**src/rtl/tap_pkg.sv**
```systemverilog
// tap_pkg: shared types and constants for the JTAG TAP controller.
//   tap_state_t  - 16 TAP states with the fixed IEEE-style 4-bit encoding
//   instr_sel_t  - data register selected by the decoded instruction
//   *_DEF        - default IDCODE value and opcodes
//   decode_instr - maps the IR parallel output onto a data register select
package tap_pkg;

  typedef enum logic [3:0] {
    TLR   = 4'hF,
    RTI   = 4'hC,
    SelDR = 4'h7,
    CapDR = 4'h6,
    ShDR  = 4'h2,
    Ex1DR = 4'h1,
    PauDR = 4'h3,
    Ex2DR = 4'h0,
    UpdDR = 4'h5,
    SelIR = 4'h4,
    CapIR = 4'hE,
    ShIR  = 4'hA,
    Ex1IR = 4'h9,
    PauIR = 4'hB,
    Ex2IR = 4'h8,
    UpdIR = 4'hD
  } tap_state_t;

  typedef enum logic [1:0] {
    SEL_IDCODE,
    SEL_BYPASS,
    SEL_USER
  } instr_sel_t;

  localparam logic [31:0] IDCODE_VALUE_DEF = 32'h1000_0001;
  localparam logic [7:0]  IDCODE_OP_DEF    = 8'h00;
  localparam logic [7:0]  USER_OP_DEF      = 8'h02;
  localparam logic [7:0]  BYPASS_OP_DEF    = 8'hFF;

  // An explicit BYPASS opcode wins; anything not recognised also falls to BYPASS.
  function automatic instr_sel_t decode_instr(input logic [7:0] ir,
                                              input logic [7:0] idcode_op,
                                              input logic [7:0] user_op,
                                              input logic [7:0] bypass_op);
    if (ir == bypass_op)      return SEL_BYPASS;
    else if (ir == idcode_op) return SEL_IDCODE;
    else if (ir == user_op)   return SEL_USER;
    return SEL_BYPASS;
  endfunction

endpackage

```
**src/rtl/tap_fsm.sv**
```systemverilog
// tap_fsm: 16-state TAP state machine clocked by TCLK, steered by TMS.
// Ports:
//   TCLK, TRESETN (async active-low), TMS   - clock, reset, mode select
//   state_o                                  - current state
//   capture/shift/update_ir_o, _dr_o         - Moore strobes from state
//   tlr_o, rti_o                             - Test-Logic-Reset / Run-Test/Idle
module tap_fsm
  import tap_pkg::*;
(
  input  logic       TCLK,
  input  logic       TRESETN,
  input  logic       TMS,
  output tap_state_t state_o,
  output logic       capture_ir_o,
  output logic       shift_ir_o,
  output logic       update_ir_o,
  output logic       capture_dr_o,
  output logic       shift_dr_o,
  output logic       update_dr_o,
  output logic       tlr_o,
  output logic       rti_o
);

  tap_state_t state_q, state_d;

  always_ff @(posedge TCLK or negedge TRESETN) begin
    if (!TRESETN) state_q <= TLR;
    else          state_q <= state_d;
  end

  always_comb begin
    state_d      = state_q;
    capture_ir_o = 1'b0;
    shift_ir_o   = 1'b0;
    update_ir_o  = 1'b0;
    capture_dr_o = 1'b0;
    shift_dr_o   = 1'b0;
    update_dr_o  = 1'b0;
    tlr_o        = 1'b0;
    rti_o        = 1'b0;
    case (state_q)
      TLR:   begin state_d = TMS ? TLR   : RTI;   tlr_o = 1'b1; end
      RTI:   begin state_d = TMS ? SelDR : RTI;   rti_o = 1'b1; end
      SelDR: state_d = TMS ? SelIR : CapDR;
      CapDR: begin state_d = TMS ? Ex1DR : ShDR;  capture_dr_o = 1'b1; end
      ShDR:  begin state_d = TMS ? Ex1DR : ShDR;  shift_dr_o   = 1'b1; end
      Ex1DR: state_d = TMS ? UpdDR : PauDR;
      PauDR: state_d = TMS ? Ex2DR : PauDR;
      Ex2DR: state_d = TMS ? UpdDR : ShDR;
      UpdDR: begin state_d = TMS ? SelDR : RTI;   update_dr_o  = 1'b1; end
      SelIR: state_d = TMS ? TLR   : CapIR;
      CapIR: begin state_d = TMS ? Ex1IR : ShIR;  capture_ir_o = 1'b1; end
      ShIR:  begin state_d = TMS ? Ex1IR : ShIR;  shift_ir_o   = 1'b1; end
      Ex1IR: state_d = TMS ? UpdIR : PauIR;
      PauIR: state_d = TMS ? Ex2IR : PauIR;
      Ex2IR: state_d = TMS ? UpdIR : ShIR;
      UpdIR: begin state_d = TMS ? SelDR : RTI;   update_ir_o  = 1'b1; end
      default: state_d = TLR;
    endcase
  end

  assign state_o = state_q;

endmodule

```
**src/rtl/tap_ctrl.sv**
```systemverilog
// tap_ctrl: JTAG TAP controller top. Wraps tap_fsm, decodes the external
// 8-bit IR, holds the IDCODE and BYPASS data registers and registers TDO.
// Ports:
//   TCLK, TRESETN (async active-low), TMS, TDI  - JTAG pins
//   IRPO[7:0], IRSO                              - external IR parallel/serial out
//   UserSO                                       - external user DR serial out
//   CaptureIR/ShiftIR/UpdateIR                   - IR strobes
//   CaptureDR/ShiftDR/UpdateDR                   - DR strobes (not gated by select)
//   UserSel                                      - USER instruction decoded
//   TestLogicReset, RunTestIdle, State[3:0]      - state visibility
//   TDO, TDOEn                                   - registered serial out + valid
// IDCODE_VALUE bit 0 must be 1 so a chain scan can tell IDCODE from BYPASS.
module tap_ctrl
  import tap_pkg::*;
#(
  parameter logic [31:0] IDCODE_VALUE = IDCODE_VALUE_DEF,
  parameter logic [7:0]  IDCODE_OP    = IDCODE_OP_DEF,
  parameter logic [7:0]  USER_OP      = USER_OP_DEF,
  parameter logic [7:0]  BYPASS_OP    = BYPASS_OP_DEF
)(
  input  logic       TCLK,
  input  logic       TRESETN,
  input  logic       TMS,
  input  logic       TDI,
  input  logic [7:0] IRPO,
  input  logic       IRSO,
  input  logic       UserSO,
  output logic       CaptureIR,
  output logic       ShiftIR,
  output logic       UpdateIR,
  output logic       CaptureDR,
  output logic       ShiftDR,
  output logic       UpdateDR,
  output logic       UserSel,
  output logic       TestLogicReset,
  output logic       RunTestIdle,
  output logic [3:0] State,
  output logic       TDO,
  output logic       TDOEn
);

  tap_state_t state;
  instr_sel_t sel;

  logic [31:0] idcode_q, idcode_d;
  logic        bypass_q, bypass_d;
  logic        tdo_q, tdo_d;
  logic        tdoen_q, tdoen_d;
  logic        dr_so;

  tap_fsm u_fsm (
    .TCLK         (TCLK),
    .TRESETN      (TRESETN),
    .TMS          (TMS),
    .state_o      (state),
    .capture_ir_o (CaptureIR),
    .shift_ir_o   (ShiftIR),
    .update_ir_o  (UpdateIR),
    .capture_dr_o (CaptureDR),
    .shift_dr_o   (ShiftDR),
    .update_dr_o  (UpdateDR),
    .tlr_o        (TestLogicReset),
    .rti_o        (RunTestIdle)
  );

  assign State   = state;
  assign sel     = decode_instr(IRPO, IDCODE_OP, USER_OP, BYPASS_OP);
  assign UserSel = (sel == SEL_USER);

  always_comb begin
    idcode_d = idcode_q;
    bypass_d = bypass_q;
    if (sel == SEL_IDCODE) begin
      if (state == CapDR)     idcode_d = IDCODE_VALUE;
      else if (state == ShDR) idcode_d = {TDI, idcode_q[31:1]};
    end
    // BYPASS is only observable when selected, so it runs unconditionally.
    if (state == CapDR)     bypass_d = 1'b0;
    else if (state == ShDR) bypass_d = TDI;
  end

  always_comb begin
    case (sel)
      SEL_IDCODE: dr_so = idcode_q[0];
      SEL_USER:   dr_so = UserSO;
      default:    dr_so = bypass_q;
    endcase
  end

  // TDO takes the pre-shift serial bit on each shift edge and holds otherwise.
  always_comb begin
    tdo_d   = tdo_q;
    tdoen_d = 1'b0;
    if (state == ShIR) begin
      tdo_d   = IRSO;
      tdoen_d = 1'b1;
    end else if (state == ShDR) begin
      tdo_d   = dr_so;
      tdoen_d = 1'b1;
    end
  end

  always_ff @(posedge TCLK or negedge TRESETN) begin
    if (!TRESETN) begin
      idcode_q <= IDCODE_VALUE;
      bypass_q <= 1'b0;
      tdo_q    <= 1'b0;
      tdoen_q  <= 1'b0;
    end else begin
      idcode_q <= idcode_d;
      bypass_q <= bypass_d;
      tdo_q    <= tdo_d;
      tdoen_q  <= tdoen_d;
    end
  end

  assign TDO   = tdo_q;
  assign TDOEn = tdoen_q;

endmodule

```
**config.mk**
```make
export PLATFORM = asap7
export DESIGN_NAME = tap_ctrl
export DESIGN_NICKNAME = d
export VERILOG_FILES = /design/src/rtl/tap_pkg.sv /design/src/rtl/tap_fsm.sv /design/src/rtl/tap_ctrl.sv
export SDC_FILE = /design/constraint.sdc
export NUM_CORES = 1
export LEC_CHECK = 0
export ABC_CLOCK_PERIOD_IN_PS = 790
export BUFFER_PORTS_ARGS = -buffer_cell BUFx2_ASAP7_75t_R
export CAP_MARGIN = 40
export CORE_MARGIN = 1.5
export CORE_UTILIZATION = 30
export CORNER = TC
export DETAILED_ROUTE_END_ITERATION = 10
export MAX_ROUTING_LAYER = M5
export SYNTH_ARGS = -nofsm -noshare
export SYNTH_HDL_FRONTEND = slang
export SYNTH_SLANG_ARGS = --single-unit
```
**constraint.sdc**
```tcl
# times in ps, capacitances in fF
create_clock -name TCLK -period 790 [get_ports TCLK]
set_input_delay 79 -clock TCLK [delete_from_list [all_inputs] [get_ports TCLK]]
set_output_delay 79 -clock TCLK [all_outputs]
set_load 10 [all_outputs]
```
==> results of run 1 <==
==> power by group through the flow <==
stage / clock [mW] / sequential, mW / combinational [mW]
2_1_floorplan: 0 / 0.0693 / 0.0660
3_3_place_gp: 0 / 0.0779 / 0.0687
3_5_place_dp: 0 / 0.0778 / 0.0688
4_1_cts: 0.0344 / 0.0758 / 0.0690
5_1_grt: 0.0361 / 0.0767 / 0.0715
6_report: 0.0336 / 0.0759 / 0.0685
==> worst paths after layout <==
| path | depth (start not counted) | end | startpoint | slack (ps) |
|---|---|---|---|---|
| setup / recovery | 4 | ShiftIR | u_fsm.state_o[1] | 401 |
| hold reg to reg | 1 | idcode_q[21] | idcode_q[22] | 51 |
| min in group TCLK | 2 | u_fsm.state_o[0] | TMS | 46 |
| max in group asynchronous | 2 | u_fsm.state_o[0] | TRESETN | 668 |
| setup reg to reg | 5 | idcode_q[30] | u_fsm.state_o[3] | 468 |
| hold / removal | 2 | idcode_q[18] | TRESETN | 45 |
==> worst reg2reg max path: stages, from the launching register on <==
cell,delay (ps)
DFFASRHQNx1,99
NAND2x1,48
NOR2x1,30
AND3x1,26
BUFx3,47
OAI22x1,53
==> cell type report <==
class / instances / area (sq um)
clock buffer: 6 / 0.569
tap: 66 / 1.92
clock inverter: 2 / 0.175
tie: 39 / 1.71
inverter: 10 / 0.437
multi-input combinational: 81 / 9.16
timing repair buffer: 31 / 2.30
sequential: 39 / 14.8
fill: 411 / 50.7
==> logic make-up after synthesis <==
| logic type | Yosys count | share of synthesized area, % |
|---|---|---|
| AO/OA/AOI/OAI | 45 | 22.8 |
| flip-flops | 39 | 57.7 |
| AND/OR/NAND/NOR | 36 | 12.9 |
| buffers and inverters | 22 | 6.37 |
| other | 1 | 0.171 |
==> per-stage QoR <==
step           std cells  instance area (sq um)  util (%)  worst slack, ps
6_report             274                   31.1      38.0              401
5_1_grt              274                   31.1      38.0              387
4_1_cts              274                   31.1      38.0              401
3_5_place_dp         266                   30.3      37.1              461
3_3_place_gp         266                   30.3      37.1              461
2_1_floorplan        181                   27.3         -              475
==> synth_stat cells (2+ instances only) <==
cell type / count
AND4x1: 2
OAI22x1: 29
AND2x2: 4
NOR2x1: 6
NAND2x1: 7
OR3x1: 4
OR5x1: 3
DFFASRHQNx1: 39
OA21x2: 9
AO21x1: 4
BUFx2: 6
BUFx3: 4
AND3x1: 6
INVx1: 10
OR4x1: 3
==> sequential cells by signal, summed over array words and instances (netlist names) <==
signal and flops:
TDOEn 1, bypass_q 1, idcode_q 32, TDO 1
u_fsm.state_o 4
==> metal layers <==
| metal | share of wire (%) | global-route usage, % | vias to the layer above |
|---|---|---|---|
| M6 | 0 | - | 0 |
| M7 | 0 | - | - |
| M1 | - | - | 598 |
| M4 | 11 | 2.69 | 11 |
| M3 | 43 | 6.10 | 73 |
| M5 | 1.6 | 0.794 | 0 |
| M2 | 44 | 8.92 | 948 |
==> impl_metrics.env, run 1 <==
export IMPL_status="finished clean"
export IMPL_grt_pass1_vias=1491
export IMPL_post_synth_top_area_fraction_pct=57.7
export IMPL_power_frac_comb_pct=38.5
export IMPL_rsz0062_at_grt="no"
export IMPL_power_total_mw=0.178
export IMPL_pwr_share_seq_pct=42.6
export IMPL_worstSetupPathType="reg -> out"
export IMPL_power_density_mw_per_mm2=5730
export IMPL_clockRootBuffer="BUFx2"
export IMPL_synth_distinct_cells=22
export IMPL_drive_gt1_share_pct=26.0
export IMPL_power_switching_mw=0.0798
export IMPL_async_flop_share_pct=100
export IMPL_io_buffers=28
export IMPL_cts_resized_gates=0
export IMPL_setup_viol=0
export IMPL_cts_hold_buffers=0
export IMPL_clkPwrFrac_pct=18.9
export IMPL_yosysTopAreaCell="DFFASRHQNx1"
export IMPL_synth_flop_cell="DFFASRHQNx1"
export IMPL_wl_m3_um=193
export IMPL_rows=33
export IMPL_routed_via_count=1630
export IMPL_viasPerCell=5.95
export IMPL_crit_path_start_kind="flip-flop"
export IMPL_grt_pass1_wl_um=728
export IMPL_postCtsSetupRepairBufs=0
export IMPL_htree_levels=2
export IMPL_drt_initial_drc_count=67
export IMPL_m4_length_um=48
export IMPL_diodes=0
export IMPL_area_delta_synth_final_pct=21.2
export IMPL_maxCapViolations=0
export IMPL_postSynthAreaPerCell_sq_um=0.179
export IMPL_grt_total_usage_pct=4.85
export IMPL_slew_headroom_pct=53.8
export IMPL_grt_max_degree=40
export IMPL_cp_num_buf_inv=2
export IMPL_leakagePower_nw=22.6
export IMPL_internal_power_mw=0.0981
export IMPL_crit_required_ps=711
export IMPL_path_delay_family="flip-flops"
export IMPL_synth_area_leaders="DFFASRHQNx1 58%, OAI22x1 17%, OA21x2 3.6%, NAND2x1 2.4%, AND3x1 2.0%"
export IMPL_initial_core_util_pct=31.3
export IMPL_cts_max_path_buffers=2
export IMPL_yosys_warnings=1
export IMPL_drt_wl_total_um=447
export IMPL_fin_tns_setup_ps=0
export IMPL_skew_ps=6.33
export IMPL_die_y_um=12.2
export IMPL_arrival_ps=310
export IMPL_place_congestion=0.542
export IMPL_swShare_pct=44.8
export IMPL_synth_seq_cells=39
export IMPL_drv_slew=0
export IMPL_clkTransAtPathRegs_ps=41
export IMPL_synth_cells=143
export IMPL_cp_max_fo=14
export IMPL_post_drt_wl_per_cell_um=1.63
export IMPL_cpPeakStageDelay_ps=105
export IMPL_ir_drop_mv=1.29
export IMPL_firstDrtPassIters=2
export IMPL_clkLatencyLatePin_ps=55
export IMPL_finalHoldViolCount=0
export IMPL_drc_errors=0
export IMPL_period_share_pct=49.2
export IMPL_crit_chain="INVx1 > AND3x1 > AND2x2 > BUFx2"
export IMPL_numCtsBuffers=5
export IMPL_syn_cell_area_sq_um=25.6
export IMPL_wl_m2_um=198
export IMPL_yosysSeqAreaShare_pct=57.7
export IMPL_hold_path_class="in -> async"
export IMPL_final_cell_mix="39 x DFFASRHQNx1, 39 x TIEHIx1, 33 x BUFx2"
export IMPL_end_kind="output port"
export IMPL_clock_sinks=39
export IMPL_tightest_slew_ps=148
export IMPL_ioPinCount=29
export IMPL_grt_overflow=0
export IMPL_dp_hpwl_um=302
export IMPL_cts_tree="done"
export IMPL_ant_nets=0
export IMPL_period_needed_ps=389
export IMPL_fmaxAchievable_ghz=2.57
export IMPL_hold_slack_ps=45.0
export IMPL_nNetsFinal=221
export IMPL_die_w_um=12.2
export IMPL_core_sq_um=81.8
export IMPL_crit_slowest_cell="DFFASRHQNx1"
export IMPL_die_area_sq_um=150
No activity file was read; power rests on OpenSTA's default activity.
==> run 2, diff against run 1 <==
ABC_AREA = 1   (was unset)
ABC_CLOCK_PERIOD_IN_PS = 335   (was 790)
clock period = 335 ps   (was 790 ps; I/O delays follow)
==> run 2 against run 1 <==
  * Clock skew down 0.50 ps
  * Highest routed layer unchanged
  * Critical path depth rose by 2
  * Global-route usage increased by 0.14 points
  * Via count grew 15%
  * Combinational power increased to 2.8 times the previous value
  * First-iteration DRC count is 45% lower
  * Flip-flop and latch count did not move
  * Hold slack worse by 35 ps
  * Cell count grew 20%
  * Sequential power rose by 140%
==> impl_metrics.env, run 2 <==
export IMPL_syn_cell_area_sq_um=29.7
export IMPL_cpPeakStageDelay_ps=92
export IMPL_synth_cells=186
export IMPL_slew_headroom_pct=57.3
export IMPL_clkTransAtPathRegs_ps=37
export IMPL_cts_tree="done"
export IMPL_rows=36
export IMPL_synth_xor_area_share_pct=0
export IMPL_hold_path_class="in -> reg"
export IMPL_die_w_um=13.0
export IMPL_ioPinCount=29
export IMPL_yosys_warnings=1
export IMPL_die_y_um=13.0
export IMPL_final_cell_mix="39 x DFFASRHQNx1, 39 x TIEHIx1, 36 x OAI21x1, 36 x BUFx2, 30 x OR3x1"
export IMPL_wl_m3_um=224
export IMPL_synth_flop_cell="DFFASRHQNx1"
export IMPL_initial_core_util_pct=30.8
export IMPL_yosysSeqAreaShare_pct=49.7
export IMPL_yosys_area_share_simple_pct=23.1
export IMPL_wl_m2_um=211
export IMPL_synth_area_leaders="DFFASRHQNx1 50%, OAI21x1 14%, OR3x1 8.8%, BUFx12f 4.4%, NOR2x1 4.1%"
export IMPL_synth_distinct_cells=25
export IMPL_drc_errors=0
export IMPL_power_density_mw_per_mm2=13000
export IMPL_die_area_sq_um=168
export IMPL_yosysTopAreaCell="DFFASRHQNx1"
export IMPL_drt_wl_total_um=497
export IMPL_status="finished clean"
export IMPL_grt_pass1_wl_um=845
export IMPL_m4_length_um=50
export IMPL_maxCapViolations=0
export IMPL_synth_most_common_cell="DFFASRHQNx1"
export IMPL_grt_max_degree=30
export IMPL_rsz0062_at_grt="no"
export IMPL_cp_max_fo=5
export IMPL_grt_pass1_vias=1810
export IMPL_viasPerCell=5.72
export IMPL_crit_slowest_cell="DFFASRHQNx1"
export IMPL_synth_comb_area_leader="simple AND/OR/NAND/NOR gates"
export IMPL_synth_compound_area_share_pct=17.6
export IMPL_crit_path_start_kind="flip-flop"
export IMPL_synthTopCellsByCount="39 x DFFASRHQNx1, 36 x OAI21x1, 30 x OR3x1, 14 x NOR2x1, 12 x INVx1"
export IMPL_cts_resized_gates=0
export IMPL_post_drt_wl_per_cell_um=1.52
export IMPL_placed_area_sq_um=34.1
export IMPL_clock_sinks=39
export IMPL_max_flop_register="idcode_q"
export IMPL_firstDrtPassIters=2
export IMPL_tightest_slew_ps=137
export IMPL_synth_seq_cells=39
export IMPL_dp_hpwl_um=366
export IMPL_fmaxAchievable_ghz=3.11
export IMPL_synth_fa_ha_area_share_pct=0
export IMPL_numCtsBuffers=5
export IMPL_cpMostUsedCell="NAND2x2"
export IMPL_skew_ps=5.82
export IMPL_clkLatencyLatePin_ps=54
export IMPL_postCtsSetupRepairBufs=0
export IMPL_largest_reg_flops=32
export IMPL_routed_via_count=1875
export IMPL_htree_levels=2
export IMPL_crit_chain="INVx6 > NAND2x2 > INVx4 > NAND2x2 > NOR2x1 > BUFx2"
export IMPL_drive_gt1_share_pct=23.8
export IMPL_final_area_sq_um=35.0
export IMPL_grt_total_usage_pct=4.99
export IMPL_area_delta_synth_final_pct=17.7
export IMPL_diodes=0
export IMPL_worstSetupPathType="reg -> out"
export IMPL_setup_viol=0
export IMPL_postSynthAreaPerCell_sq_um=0.160
export IMPL_place_congestion=0.564
export IMPL_io_buffers=28
export IMPL_cts_hold_buffers=2
export IMPL_fin_tns_setup_ps=0
export IMPL_post_synth_top_area_fraction_pct=49.7
export IMPL_reg2reg_slack_ps=54
export IMPL_period_share_pct=95.8
export IMPL_nNetsFinal=269
export IMPL_grt_overflow=0
export IMPL_finalHoldViolCount=0
export IMPL_crit_required_ps=302
export IMPL_cts_max_path_buffers=2
export IMPL_ant_nets=0
export IMPL_async_flop_share_pct=100
export IMPL_arrival_ps=288
export IMPL_core_sq_um=96.6
export IMPL_drv_slew=0
export IMPL_drt_initial_drc_count=37
export IMPL_period_needed_ps=321
export IMPL_leakagePower_nw=25.9
export IMPL_clockRootBuffer="BUFx2"
export IMPL_end_kind="output port"
export IMPL_ir_drop_mv=2.79
## run 2: cell types whose count changed in the layout (fill, tap and decap cells not counted), moves of 3 or more
cell,previous run,this run
AO21x1,4,7
INVx4,0,3
OAI21x1,1,36
NOR2x2,0,3
OA21x2,9,2
OAI22x1,29,0
OR4x1,3,0
OR5x1,3,0
OR3x1,4,30
BUFx2,33,36
NAND2x2,0,3
NOR2x1,6,14
## run 2: logic make-up (layout without fill, tap and decap cells)
kind of cell,Yosys count,after routing
DFF,39,39
AOI/OAI and AO/OA,47,47
buffers and inverters,26,58
other,1,39
and+or+nand+nor,73,73
## run 2: metal layers
layer / up-vias / part of all wire [%] / track usage, %
M1: 715 / - / -
M2: 1057 / 42 / 9.09
M3: 90 / 45 / 6.79
M4: 13 / 10 / 2.17
M5: 0 / 2.2 / 0.857
M6: 0 / 0 / -
M7: - / 0 / -
## run 2: per-stage QoR
step / instances / worst slack [ps] / utilization [%] / total power [mW] / hold slack, ps
final: 328 / 13.9 / 36.2 / 0.453 / 9.57
after global routing: 328 / 1.66 / 36.2 / 0.470 / 8.60
after CTS: 328 / 11.7 / 36.2 / 0.457 / 8.14
after detailed placement: 318 / 56.3 / 35.3 / 0.381 / 56.1
after global placement: 318 / 60.8 / 35.3 / 0.381 / 55.7
after floorplan: 224 / 45.9 / - / 0.360 / 6.83
## run 2: power breakdown
| part | total [mW] | internal [mW] | switching (mW) | leakage (nW) |
|---|---|---|---|---|
| sequential | 0.181 | 0.154 | 0.0270 | 7.77 |
| clock | 0.0784 | 0.0320 | 0.0463 | 0.819 |
| combinational | 0.194 | 0.0562 | 0.138 | 17.3 |
| total | 0.453 | 0.242 | 0.212 | 25.9 |
## run 2: path summary, 6_finish.rpt
check,to,cells after the start,from
worst max register to register,idcode_q[12],7,u_fsm.state_o[1]
worst min register to register,idcode_q[21],1,idcode_q[21]
worst max-delay path,CaptureDR,6,u_fsm.state_o[1]
min in group asynchronous,idcode_q[15],2,TRESETN
max in group asynchronous,idcode_q[4],3,TRESETN
worst min-delay path,TDO,4,UserSO
## run 2: critical path: cells and delay by family (launching register included)
family                 cells  cell delay [ps]
AND/OR/NAND/NOR            3               63
flip-flops                 1               92
buffers and inverters      3               76
## run 2: layout make-up
class | count | area (sq um)
Multi-Input combinational cell | 120 | 12.1
Sequential cell | 39 | 14.8
Tap cell | 72 | 2.10
Tie cell | 39 | 1.71
Inverter | 15 | 0.816
Clock inverter | 1 | 0.0875
Timing Repair Buffer | 35 | 2.74
Clock buffer | 7 | 0.642
Fill cell | 474 | 61.6
==> run 3, diff against run 2 <==
CTS_BUF_LIST = BUFx2_ASAP7_75t_R BUFx4_ASAP7_75t_R BUFx8_ASAP7_75t_R   (was unset)
PLACE_DENSITY_LB_ADDON = 0.3   (was unset)
==> run 3 against run 2 <==
  * Clock skew is essentially flat
  * Routed wire length shrank 2.6%
  * Flip-flop and latch count is the same
  * Combinational power grew 2%
  * Final area shrank 1.2%
  * Die area is the same
  * Hold slack lost 2.9 ps
  * Sequential power is essentially flat
  * Largest power group unchanged
==> impl_metrics.env, run 3 (same netlist as run 2, synthesis figures left out) <==
export IMPL_status="finished clean"
export IMPL_setup_viol=0
export IMPL_crit_path_start_kind="flip-flop"
export IMPL_firstDrtPassIters=2
export IMPL_grt_pass1_wl_um=832
export IMPL_htree_levels=2
export IMPL_numCtsBuffers=5
export IMPL_fmaxAchievable_ghz=3.17
export IMPL_viasPerCell=5.51
export IMPL_nNetsFinal=266
export IMPL_ant_nets=0
export IMPL_dp_hpwl_um=351
export IMPL_ioPinCount=29
export IMPL_drc_errors=0
export IMPL_crit_required_ps=302
export IMPL_tightest_slew_ps=177
export IMPL_core_sq_um=96.6
export IMPL_slew_headroom_pct=44.7
export IMPL_cts_tree="done"
export IMPL_power_total_mw=0.445
export IMPL_largest_reg_flops=32
export IMPL_wl_m2_um=211
export IMPL_power_density_mw_per_mm2=12900
export IMPL_leakagePower_nw=25.0
export IMPL_io_buffers=28
export IMPL_cp_num_buf_inv=2
export IMPL_initial_core_util_pct=30.8
export IMPL_reg2reg_depth=7
export IMPL_rows=36
export IMPL_finalHoldViolCount=0
export IMPL_diodes=0
export IMPL_clkLatencyLatePin_ps=55
export IMPL_setup_slack_ps=19.1
export IMPL_clkTransAtPathRegs_ps=41
export IMPL_fillers=485
export IMPL_cpMostUsedCell="NAND2x2"
export IMPL_period_needed_ps=316
export IMPL_pre_cts_ws_ps=60.3
export IMPL_m4_length_um=43
export IMPL_area_delta_synth_final_pct=16.2
export IMPL_hold_path_class="in -> async"
export IMPL_routed_via_count=1791
export IMPL_grt_overflow=0
export IMPL_grt_total_usage_pct=4.92
export IMPL_max_flop_register="idcode_q"
export IMPL_crit_chain="NAND2x2 > INVx4 > NAND2x2 > NOR2x1 > BUFx2"
export IMPL_arrival_ps=282
export IMPL_cpPeakStageDelay_ps=88
export IMPL_rsz0062_at_grt="no"
export IMPL_maxCapViolations=0
export IMPL_die_w_um=13.0
export IMPL_period_share_pct=94.3
export IMPL_clockRootBuffer="BUFx2"
export IMPL_path_depth=5
export IMPL_drv_slew=0
export IMPL_clock_sinks=39
export IMPL_drt_initial_drc_count=36
export IMPL_skew_ps=5.80
export IMPL_post_drt_wl_per_cell_um=1.49
export IMPL_ir_drop_mv=2.85
export IMPL_fin_tns_setup_ps=0
export IMPL_final_cell_mix="39 x DFFASRHQNx1, 39 x TIEHIx1, 36 x OAI21x1"
export IMPL_place_congestion=0.565
export IMPL_cts_max_path_buffers=2
export IMPL_drt_wl_total_um=484
export IMPL_grt_pass1_vias=1775
export IMPL_end_kind="output port"
export IMPL_path_delay_family="flip-flops"
export IMPL_die_area_sq_um=168
export IMPL_grt_max_degree=40
export IMPL_worstSetupPathType="reg -> out"
export IMPL_cp_max_fo=5
export IMPL_wl_m3_um=218
export IMPL_crit_slowest_cell="DFFASRHQNx1"
export IMPL_die_y_um=13.0
export IMPL_drive_gt1_share_pct=22.9
-- run 3: cell count changes in the layout (fill, tap and decap cells not counted), sizes merged --
cell,change
BUF,-5
INV,+2
-- run 3: path summary, 6_finish.rpt --
path / startpoint / slack (ps) / endpoint
setup / recovery: u_fsm.state_o[0] / 19 / CaptureDR
hold / removal: TRESETN / 7 / idcode_q[15]
setup reg to reg: u_fsm.state_o[0] / 66 / idcode_q[31]
hold reg to reg: idcode_q[11] / 53 / idcode_q[11]
max in group asynchronous: TRESETN / 249 / u_fsm.state_o[1]
min in group TCLK: UserSO / 7 / TDO
-- run 3: per-stage QoR --
step	hold slack, ps	utilization, %	instances	area (sq um)
after floorplan	6.83	-	224	31.4
after global placement	55.7	35.0	315	33.8
after detailed placement	56.2	35.0	315	33.8
after CTS	5.45	35.7	324	34.5
after global routing	5.13	35.8	325	34.6
final	6.68	35.8	325	34.6
-- run 3: where the power goes --
| part | total [mW] | internal (mW) | switching, mW |
|---|---|---|---|
| Combinational | 0.198 | 0.0579 | 0.140 |
| Clock | 0.0683 | 0.0192 | 0.0490 |
| Sequential | 0.179 | 0.154 | 0.0253 |
-- run 3: repair_timing --
item	in CTS	in global routing
hold buffers	1	0
gates resized for setup	0	0
setup buffers	0	1
endpoints found under the hold margin	1	0
endpoints found under the setup margin	0	1
-- run 3: routing by layer --
layer	share of wire [%]	up-vias	track usage (%)
M6	0	0	-
M1	-	709	-
M2	44	989	9.16
M5	2.3	0	0.906
M3	45	80	6.61
M7	0	-	-
M4	8.9	13	1.98
-- run 3: cell type report --
| class | instances | area (sq um) | area share [%] |
|---|---|---|---|
| well taps | 72 | 2.10 | 6.07 |
| multi-input cells | 120 | 12.1 | 35.1 |
| clock inverters | 3 | 0.233 | 0.675 |
| clock buffers | 5 | 0.365 | 1.05 |
| inverters | 15 | 0.816 | 2.36 |
| repair buffers | 32 | 2.43 | 7.04 |
| flip-flops and latches | 39 | 14.8 | 42.8 |
| tie cells | 39 | 1.71 | 4.93 |
